==> config.mk <==
export PLATFORM = ihp-sg13g2
export DESIGN_NAME = gpio_debounce_scheduler
export DESIGN_NICKNAME = d
export VERILOG_FILES = /design/src/rtl/gpio_debounce_scheduler.sv
export SDC_FILE = /design/constraint.sdc
export NUM_CORES = 1
export LEC_CHECK = 0
export BUFFER_PORTS_ARGS = -buffer_cell sg13g2_buf_4
export CORE_MARGIN = 25
export CORE_UTILIZATION = 38
export CTS_BUF_LIST = sg13g2_buf_2
export DETAILED_ROUTE_END_ITERATION = 16
export GPL_ROUTABILITY_DRIVEN = 0
export PLACE_DENSITY = 0.65
export SLEW_MARGIN = 20
export SYNTH_ARGS = -nofsm -noshare
export SYNTH_HDL_FRONTEND = slang
export SYNTH_SLANG_ARGS = --single-unit
==> constraint.sdc <==
create_clock -name ACLK -period 8.07 [get_ports ACLK]
set_clock_uncertainty 0.15 [all_clocks]
set_input_delay 0.807 -clock ACLK [delete_from_list [all_inputs] [get_ports ACLK]]
set_output_delay 0.807 -clock ACLK [all_outputs]
set_load 0.01 [all_outputs]
==> src/rtl/gpio_debounce_scheduler.sv <==
// gpio_debounce_scheduler: round-robin debounce engine sharing one prescaler and one compare unit across all GPIO inputs
module gpio_debounce_scheduler #(
    parameter int NCH      = 13,
    parameter int CNT_W    = 16,
    parameter int TICK_DIV = 100
) (
    input  logic             ACLK,
    input  logic             ARESETn,
    input  logic [NCH-1:0]   raw_in,
    input  logic [NCH-1:0]   deb_en,
    input  logic [CNT_W-1:0] deb_time,
    output logic [NCH-1:0]   clean_out,
    output logic [NCH-1:0]   rise,
    output logic [NCH-1:0]   fall,
    output logic             busy,
    output logic             overrun
);
    localparam int PW = (NCH > 1) ? $clog2(NCH) : 1;
    localparam logic [PW-1:0] LAST = PW'(NCH - 1);
    localparam logic [15:0] PS_LAST = 16'(TICK_DIV - 1);

    typedef enum logic {IDLE, SCAN} state_t;

    state_t           state;
    logic [NCH-1:0]   sync1, sync2, clean_nxt;
    logic [15:0]      ps;
    logic [PW-1:0]    ptr;
    logic [CNT_W-1:0] thr;
    logic [CNT_W-1:0] cnt [NCH];
    logic [CNT_W-1:0] cnt_nxt [NCH];
    logic [CNT_W-1:0] cur_cnt;
    logic [CNT_W:0]   cur_inc;
    logic             cur_sync, cur_clean, tick;

    assign tick      = ps == PS_LAST;
    assign cur_cnt   = cnt[ptr];
    assign cur_sync  = sync2[ptr];
    assign cur_clean = clean_out[ptr];
    assign cur_inc   = {1'b0, cur_cnt} + (CNT_W+1)'(1);

    // two-flop synchroniser on the asynchronous pad inputs
    always_ff @(posedge ACLK or negedge ARESETn) begin
        if (!ARESETn) begin
            sync1 <= '0;
            sync2 <= '0;
        end else begin
            sync1 <= raw_in;
            sync2 <= sync1;
        end
    end

    // shared sample-tick prescaler, tick on the last count of each period
    always_ff @(posedge ACLK or negedge ARESETn) begin
        if (!ARESETn) ps <= '0;
        else          ps <= tick ? '0 : ps + 16'd1;
    end

    // scan scheduler: one pass over all channels per tick, threshold frozen for the pass
    always_ff @(posedge ACLK or negedge ARESETn) begin
        if (!ARESETn) begin
            state   <= IDLE;
            ptr     <= '0;
            thr     <= '0;
            busy    <= 1'b0;
            overrun <= 1'b0;
        end else begin
            overrun <= tick && (state == SCAN);
            if (state == IDLE) begin
                if (tick) begin
                    state <= SCAN;
                    ptr   <= '0;
                    thr   <= (deb_time == '0) ? CNT_W'(1) : deb_time;
                    busy  <= 1'b1;
                end
            end else if (ptr == LAST) begin
                state <= IDLE;
                ptr   <= '0;
                busy  <= 1'b0;
            end else begin
                ptr <= ptr + PW'(1);
            end
        end
    end

    // shared compare/increment for the visited channel; bypassed channels follow sync directly
    always_comb begin
        clean_nxt = clean_out;
        cnt_nxt   = cnt;
        if (state == SCAN && deb_en[ptr]) begin
            if (cur_sync == cur_clean) begin
                cnt_nxt[ptr] = '0;
            end else if (cur_inc >= {1'b0, thr}) begin
                clean_nxt[ptr] = cur_sync;
                cnt_nxt[ptr]   = '0;
            end else begin
                cnt_nxt[ptr] = (&cur_cnt) ? cur_cnt : cur_inc[CNT_W-1:0];
            end
        end
        for (int i = 0; i < NCH; i++) begin
            if (!deb_en[i]) begin
                clean_nxt[i] = sync2[i];
                cnt_nxt[i]   = '0;
            end
        end
    end

    // registered clean levels, edge pulses and per-channel counters
    always_ff @(posedge ACLK or negedge ARESETn) begin
        if (!ARESETn) begin
            clean_out <= '0;
            rise      <= '0;
            fall      <= '0;
            for (int i = 0; i < NCH; i++) cnt[i] <= '0;
        end else begin
            clean_out <= clean_nxt;
            rise      <= clean_nxt & ~clean_out;
            fall      <= ~clean_nxt & clean_out;
            cnt       <= cnt_nxt;
        end
    end
endmodule

# After elaboration in Yosys (flattened, before gate mapping)
# Cells that the tools add are included.
# W data, S select, Z words.
# word_totals
elab_cells	125
ff_bits	312
out_inout_bits	41
# classes
n_bitwise	8
magnitude_cmp	5
muxes	59
reduce_logical	9
addsub	3
n_eq_ne	17
# op_table
op	count
$mux W208	3
$mux W16	19
$and A208 B208 Y208	1
$bwmux W208	1
$not A208 Y208	1
$bmux W16 S4	1
$demux W16 S4	1
$mux W13	3
$ne A2 B1 Y1 const B	14
$and A13 B13 Y13	2
$not A13 Y13	2
$mux W1	23
$add A16 B1 Y17 const B	1
$ge A17 B16 Y1	1
$add A16 B1 Y16 const B	1
$eq A16 B7 Y1 const B	1
$logic_not A16 Y1	1
$reduce_and A16 Y1	1
$bwmux W13	1
$bmux W1 S4	3
$mux W4	3
$ge A5 B5 Y1 const B	1
$lt A4 B5 Y1 const B	1
$lt A5 B1 Y1 const B	1
10 further kinds	14

# Logic depth before layout (Yosys ltp)
# depth
ltp_word	12
ltp_mapped	22
depth_no_buf	12

# Worst setup path before layout
# No wires, ideal clock.
# synth_path
path_type	reg-to-reg
start	reg ptr[2]
end	reg cnt[10] (netlist name)
arrival_time_ps	2297
setup_time_ps	122
period_less_slack_ps	2569
required_ps	7798
stages_incl_launch_ff	21
setup_slack_ps	5501
cell_sequence	dfrbpq_1 -> buf_16 -> nor2b_2 -> buf_4 -> and2_1 -> buf_4 -> a221oi_1 -> a22oi_1 -> buf_2 -> and4_1 -> mux2_1 -> nor4_1 -> o21ai_1 -> a21o_1 -> a221oi_1 -> buf_4 -> buf_8 -> nand2b_1 -> buf_4 -> buf_8 -> o21ai_1
# synth_via
elab_chain_cells	11
# synth_lines
element	line_no	text
start: declaration	27	logic [PW-1:0] ptr;
start signal: assignment	80	ptr <= ptr + PW'(1);
branches (longest 11 deep; another with $add A16 B1 Y17)	n/a	
end signal: assignment	118	cnt <= cnt_nxt;
end: declaration	29	logic [CNT_W-1:0] cnt [NCH];
# Parallel ways; which one is timed is not known. The select of a mux whose other input is x is not followed.
# A chain may end at the register's enable or synchronous reset.

# Worst setup path after layout
# layout_path
start	reg ptr[0]
end	reg clean_out[4]
# layout_via
elab_chain_cells	10
# layout_lines
element	line_no	text
$not A4 Y5 (implied by the code)	36	assign cur_cnt = cnt[ptr];
$bmux W16 S4	36	
$mux W16 (implied by the code) (2 in series)	36	
$add A16 B1 Y17	39	assign cur_inc = {1'b0, cur_cnt} + (CNT_W+1)'(1);
$ge A17 B16 Y1	92	end else if (cur_inc >= {1'b0, thr}) begin
$mux W13	92	
$mux W13	90	if (cur_sync == cur_clean) begin
$mux W13 *	89	if (state == SCAN && deb_en[ptr]) begin
$mux W1 *	100	if (!deb_en[i]) begin
net clean_nxt[4]	25	logic [NCH-1:0] sync1, sync2, clean_nxt;
end signal: assignment	115	clean_out <= clean_nxt;
end: declaration	12	output logic [NCH-1:0] clean_out,
# Mark *: on every way through the listed nets, which the timed path passes. The rest lies on a longest branch. The select of a mux whose other input is x is not followed.

==> summary.md <==
| Metric | Value |
|---|---|
| Residual DRC | 0 |
| Port buffer count | 84 |
| Detailed Routing Iterations Pass 1 | 5 |
| Fraction of final layout cells with drive strength greater than 1 | 10.54% |
| Outcome | complete, but fails checks |
| Arrival time at the worst endpoint | 4.81 ns |
| Sum of Metal3 wire segment lengths after detailed routing | 30860 µm |
| Critical path data required time | 8.31 ns |
| Initial antenna violation count | 0 |
| Setup Buffers After CTS | 0 |
| Critical path launch point type | flop |
| Resize count post-CTS | 0 |
| Area share of the largest cell type after synthesis | 53.52% |
| Ports placed on the boundary | 85 |
| Area growth from synthesis to final layout | 6.048% |
| Timing-limited maximum frequency | 0.2186 GHz |
| Min-delay worst type | reg2reg |
| Row Count | 72 |
| Worst max-slew margin expressed relative to the limit | 76.46% |
| Slew Limit Fails | 0 |
| Vias in the first global route | 12835 |
| Hold Violations, Final | 0 |
| Num Clock Sinks | 312 |
| Vias per Instance | 6.986 |
| Gate power share | 3.6% |
| Placed inst area | 29200 µm² |
| RSZ-0062 raised after global routing | false |
| Critical Path Fanout Max | 8 |
| Detail-routed net length per standard cell | 36.02 µm |
| Number of design-rule violations left by the first detailed-router iteration | 676 |
| Wire length on Metal2 | 32180 µm |
| Num tapcells | 0 |
| Placeable Area | 74460 µm² |
| Cts-stage hold buffer count | 0 |
| NetSw | 470.5 µW |
| Switching Fraction | 16.55% |
| Ratio of total power to cell area | 93.88 nW/µm² |
| Syn_area_per_cell | 18.18 µm² |
| Number of max-fanout violations in the final report | 1 |
| Die width | 324.1 µm |
| Initial standard-cell utilization of the core | 38.35% |
| Path type of the worst setup path | reg2reg |
| # Max-Cap Violations | 0 |
| Accumulated negative setup slack | 0 ns |
| Cell type with the highest aggregate area in the netlist | sg13g2_dfrbpq_1 |
| Power share of the clock group | 22.8% |
| Clock transition at path regs | 0.06 ns |
| Maximum buffer depth of the clock tree | 3 |
| Leak pwr | 2888 nW |
| CTS H-Tree Depth | 4 |
| Maximum number of pins on one net before global-route repair | 17 |
| Top post-synthesis cells by area | sg13g2_dfrbpq_1 (54%), sg13g2_o21ai_1 (7.8%), sg13g2_nand2_1 (5.4%) |
| Period minus WS final | 4.574 ns |
| All-Layer GR Usage | 7.950% |
| Yosys Warn Count | 1 |
| Endpoint kind of the worst setup timing path | flop |
| Grt ovf | 0 |
| Sequential-to-total area share from yosys stat | 53.52% |
| Detailed-routed wire length on Metal4 | 2139 µm |
| Final worst hold slack | 0.04111 ns |
| Clock network latency to the later pin of the worst-skew pair | 0.55 ns |
| Post-synth top flop | sg13g2_dfrbpq_1 |
| Proportion of power drawn by flip-flops and latches | 73.6% |
| Worst VDD drop | 1789 µV |
| Count of inserted antenna diode cells | 0 |
| Register bit total from synthesis | 312 |
| Number of buffers created by CTS | 90 |
| Total detailed-routing wirelength | 65270 µm |
| Yosys cell types | 37 |
| Cell-internal power | 2.370 mW |
| Net count, final | 1814 |
| Overall via count from detail_route | 12659 |
| Filler cells | 4558 |
| Post-Syn Nets | 1615 |
| DPL Wire Length | 50900 µm |
| Gate count after technology mapping | 1571 |
| Post-Synthesis Cell Area | 28560 µm² |
| Wire length of the first global-routing pass | 97860 µm |
| Violations in the final reports | fanout limit |
| Final period util | 56.68% |
| Total setup violations reported at the end of the flow | 0 |
| Worst-margin pin slew | 0.5902 ns |
| Final std cell area, no fill | 30290 µm² |
| CTS root buf | sg13g2_buf_2 |
| Die Height | 324.1 µm |
| Die area | 105100 µm² |
| Clock tree from TritonCTS | built |
| Remaining antenna violation count | 0 |
## power groups by stage
stage | sequential, mW | combinational (mW) | clock, mW
finish | 2.09 | 0.103 | 0.648
global route | 2.09 | 0.112 | 0.712
CTS | 2.09 | 0.103 | 0.637
detailed placement | 2.13 | 0.103 | 0
global placement | 2.13 | 0.102 | 0
floorplan | 2.13 | 0.0349 | 0
## per-stage QoR
| stage | utilization (%) | cells | setup slack, ns | total power, mW |
|---|---|---|---|---|
| 6_report | 40.67 | 1812 | 3.496 | 2.843 |
| 5_1_grt | 40.67 | 1812 | 3.135 | 2.914 |
| 4_1_cts | 40.67 | 1812 | 3.530 | 2.832 |
| 3_5_place_dp | 39.22 | 1678 | 3.559 | 2.229 |
| 3_3_place_gp | 39.22 | 1678 | 3.716 | 2.228 |
| 2_1_floorplan | - | 1571 | 5.501 | 2.161 |
## state kept, by name, indices dropped and copies added (netlist names), 4 cells and up
signal	flops
thr	16
fall	13
clean_out	13
ps	16
rise	13
sync2	13
cnt	208
sync1	13
ptr	4
## final timing paths
kind / from / end / slack, ns / cells past startpoint
min in group asynchronous: ARESETn / cnt[82]$_DFFE_PN0P_ / 0.36 / 1
worst max register to register: ptr[0]$_DFFE_PN0P_ / clean_out[4]$_DFF_PN0_ / 3.50 / 21
worst min-delay path: sync1[10]$_DFF_PN0_ / sync2[10]$_DFF_PN0_ / 0.04 / 0
worst max-delay path: ptr[0]$_DFFE_PN0P_ / clean_out[4]$_DFF_PN0_ / 3.50 / 21
max in group asynchronous: ARESETn / ps[11]$_DFF_PN0_ / 5.85 / 7
worst min register to register: sync1[10]$_DFF_PN0_ / sync2[10]$_DFF_PN0_ / 0.04 / 0
## metal layers
layer   global-route usage [%]  vias to the layer above  share of wire [%]
Metal3                   13.62                      379                 47
Metal2                   18.50                     6097                 49
Metal1                       -                     6174                  -
Metal5                       0                        -               0.14
Metal4                  0.1351                        9                3.3
## cells in the mapped netlist (21+ instances only)
cell type / n
sg13g2_dfrbpq_1: 312
sg13g2_o21ai_1: 247
sg13g2_nand2_1: 212
sg13g2_nand3_1: 157
sg13g2_buf_1: 69
sg13g2_mux2_1: 69
sg13g2_nor2_1: 48
sg13g2_inv_1: 46
sg13g2_nand2b_1: 42
sg13g2_a21oi_1: 40
sg13g2_and2_1: 30
sg13g2_buf_2: 29
sg13g2_a22oi_1: 27
sg13g2_mux4_1: 26
sg13g2_buf_8: 25
sg13g2_nor2b_1: 21
## cell families (layout without fill, tap and decap cells)
group                  count (synthesis)  after routing  synth area share, %
XOR/XNOR                              26             26                1.322
AND/OR/NAND/NOR                      595            595                18.19
buffers and inverters                191            432                7.167
flip-flops                           312            312                53.52
multiplexers                          95             95                7.853
AO/OA/AOI/OAI                        352            352                11.95
## placed cells by master (no fill, tap or decap), types with 2 or more instances in the layout
cell type / synthesis / final
sg13g2_nand3_1: 157 / 157
sg13g2_nor4_1: 9 / 9
sg13g2_a21o_1: 20 / 20
sg13g2_inv_1: 46 / 81
sg13g2_inv_2: 0 / 2
sg13g2_or3_1: 7 / 7
sg13g2_buf_1: 69 / 168
sg13g2_buf_4: 18 / 84
sg13g2_a22oi_1: 27 / 27
sg13g2_nand3b_1: 5 / 5
sg13g2_a221oi_1: 18 / 18
sg13g2_nand2_1: 212 / 212
sg13g2_mux4_1: 26 / 26
sg13g2_mux2_1: 69 / 69
sg13g2_a21oi_1: 40 / 40
sg13g2_dfrbpq_1: 312 / 312
sg13g2_nor2_1: 48 / 48
sg13g2_xor2_1: 10 / 10
sg13g2_nor3_2: 2 / 2
sg13g2_or2_1: 11 / 11
sg13g2_buf_2: 29 / 97
sg13g2_xnor2_1: 16 / 16
sg13g2_nand4_1: 12 / 12
sg13g2_nor4_2: 2 / 2
sg13g2_and3_1: 7 / 7
sg13g2_nor3_1: 6 / 6
sg13g2_and4_1: 17 / 17
sg13g2_or4_1: 3 / 3
sg13g2_o21ai_1: 247 / 247
sg13g2_nand2b_1: 42 / 42
sg13g2_nor2b_1: 21 / 21
sg13g2_and2_1: 30 / 30
## cell type report
cell class | instances | area [µm²] | share of cell area (%)
Timing Repair Buffer | 252 | 2439 | 8.052
Clock inverter | 37 | 205.0 | 0.6770
Sequential cell | 312 | 15280 | 50.47
Inverter | 46 | 250.4 | 0.8267
Clock buffer | 97 | 880.0 | 2.906
Multi-Input combinational cell | 1068 | 11230 | 37.07
## worst max-delay path: stages (launching register included)
cell,delay [ns]
sg13g2_dfrbpq_1,0.27
sg13g2_buf_1,0.22
sg13g2_buf_1,0.25
sg13g2_buf_1,0.22
sg13g2_buf_1,0.28
sg13g2_buf_1,0.33
sg13g2_mux2_1,0.17
sg13g2_nand3_1,0.09
sg13g2_and4_1,0.11
sg13g2_a221oi_1,0.14
sg13g2_and3_1,0.18
sg13g2_nand3_1,0.12
sg13g2_a21o_1,0.17
sg13g2_o21ai_1,0.10
sg13g2_nand4_1,0.12
sg13g2_a221oi_1,0.51
sg13g2_buf_1,0.25
sg13g2_buf_1,0.17
sg13g2_buf_1,0.19
sg13g2_buf_1,0.19
sg13g2_a21oi_1,0.09
sg13g2_o21ai_1,0.12
(Power assumes the default switching activity.)
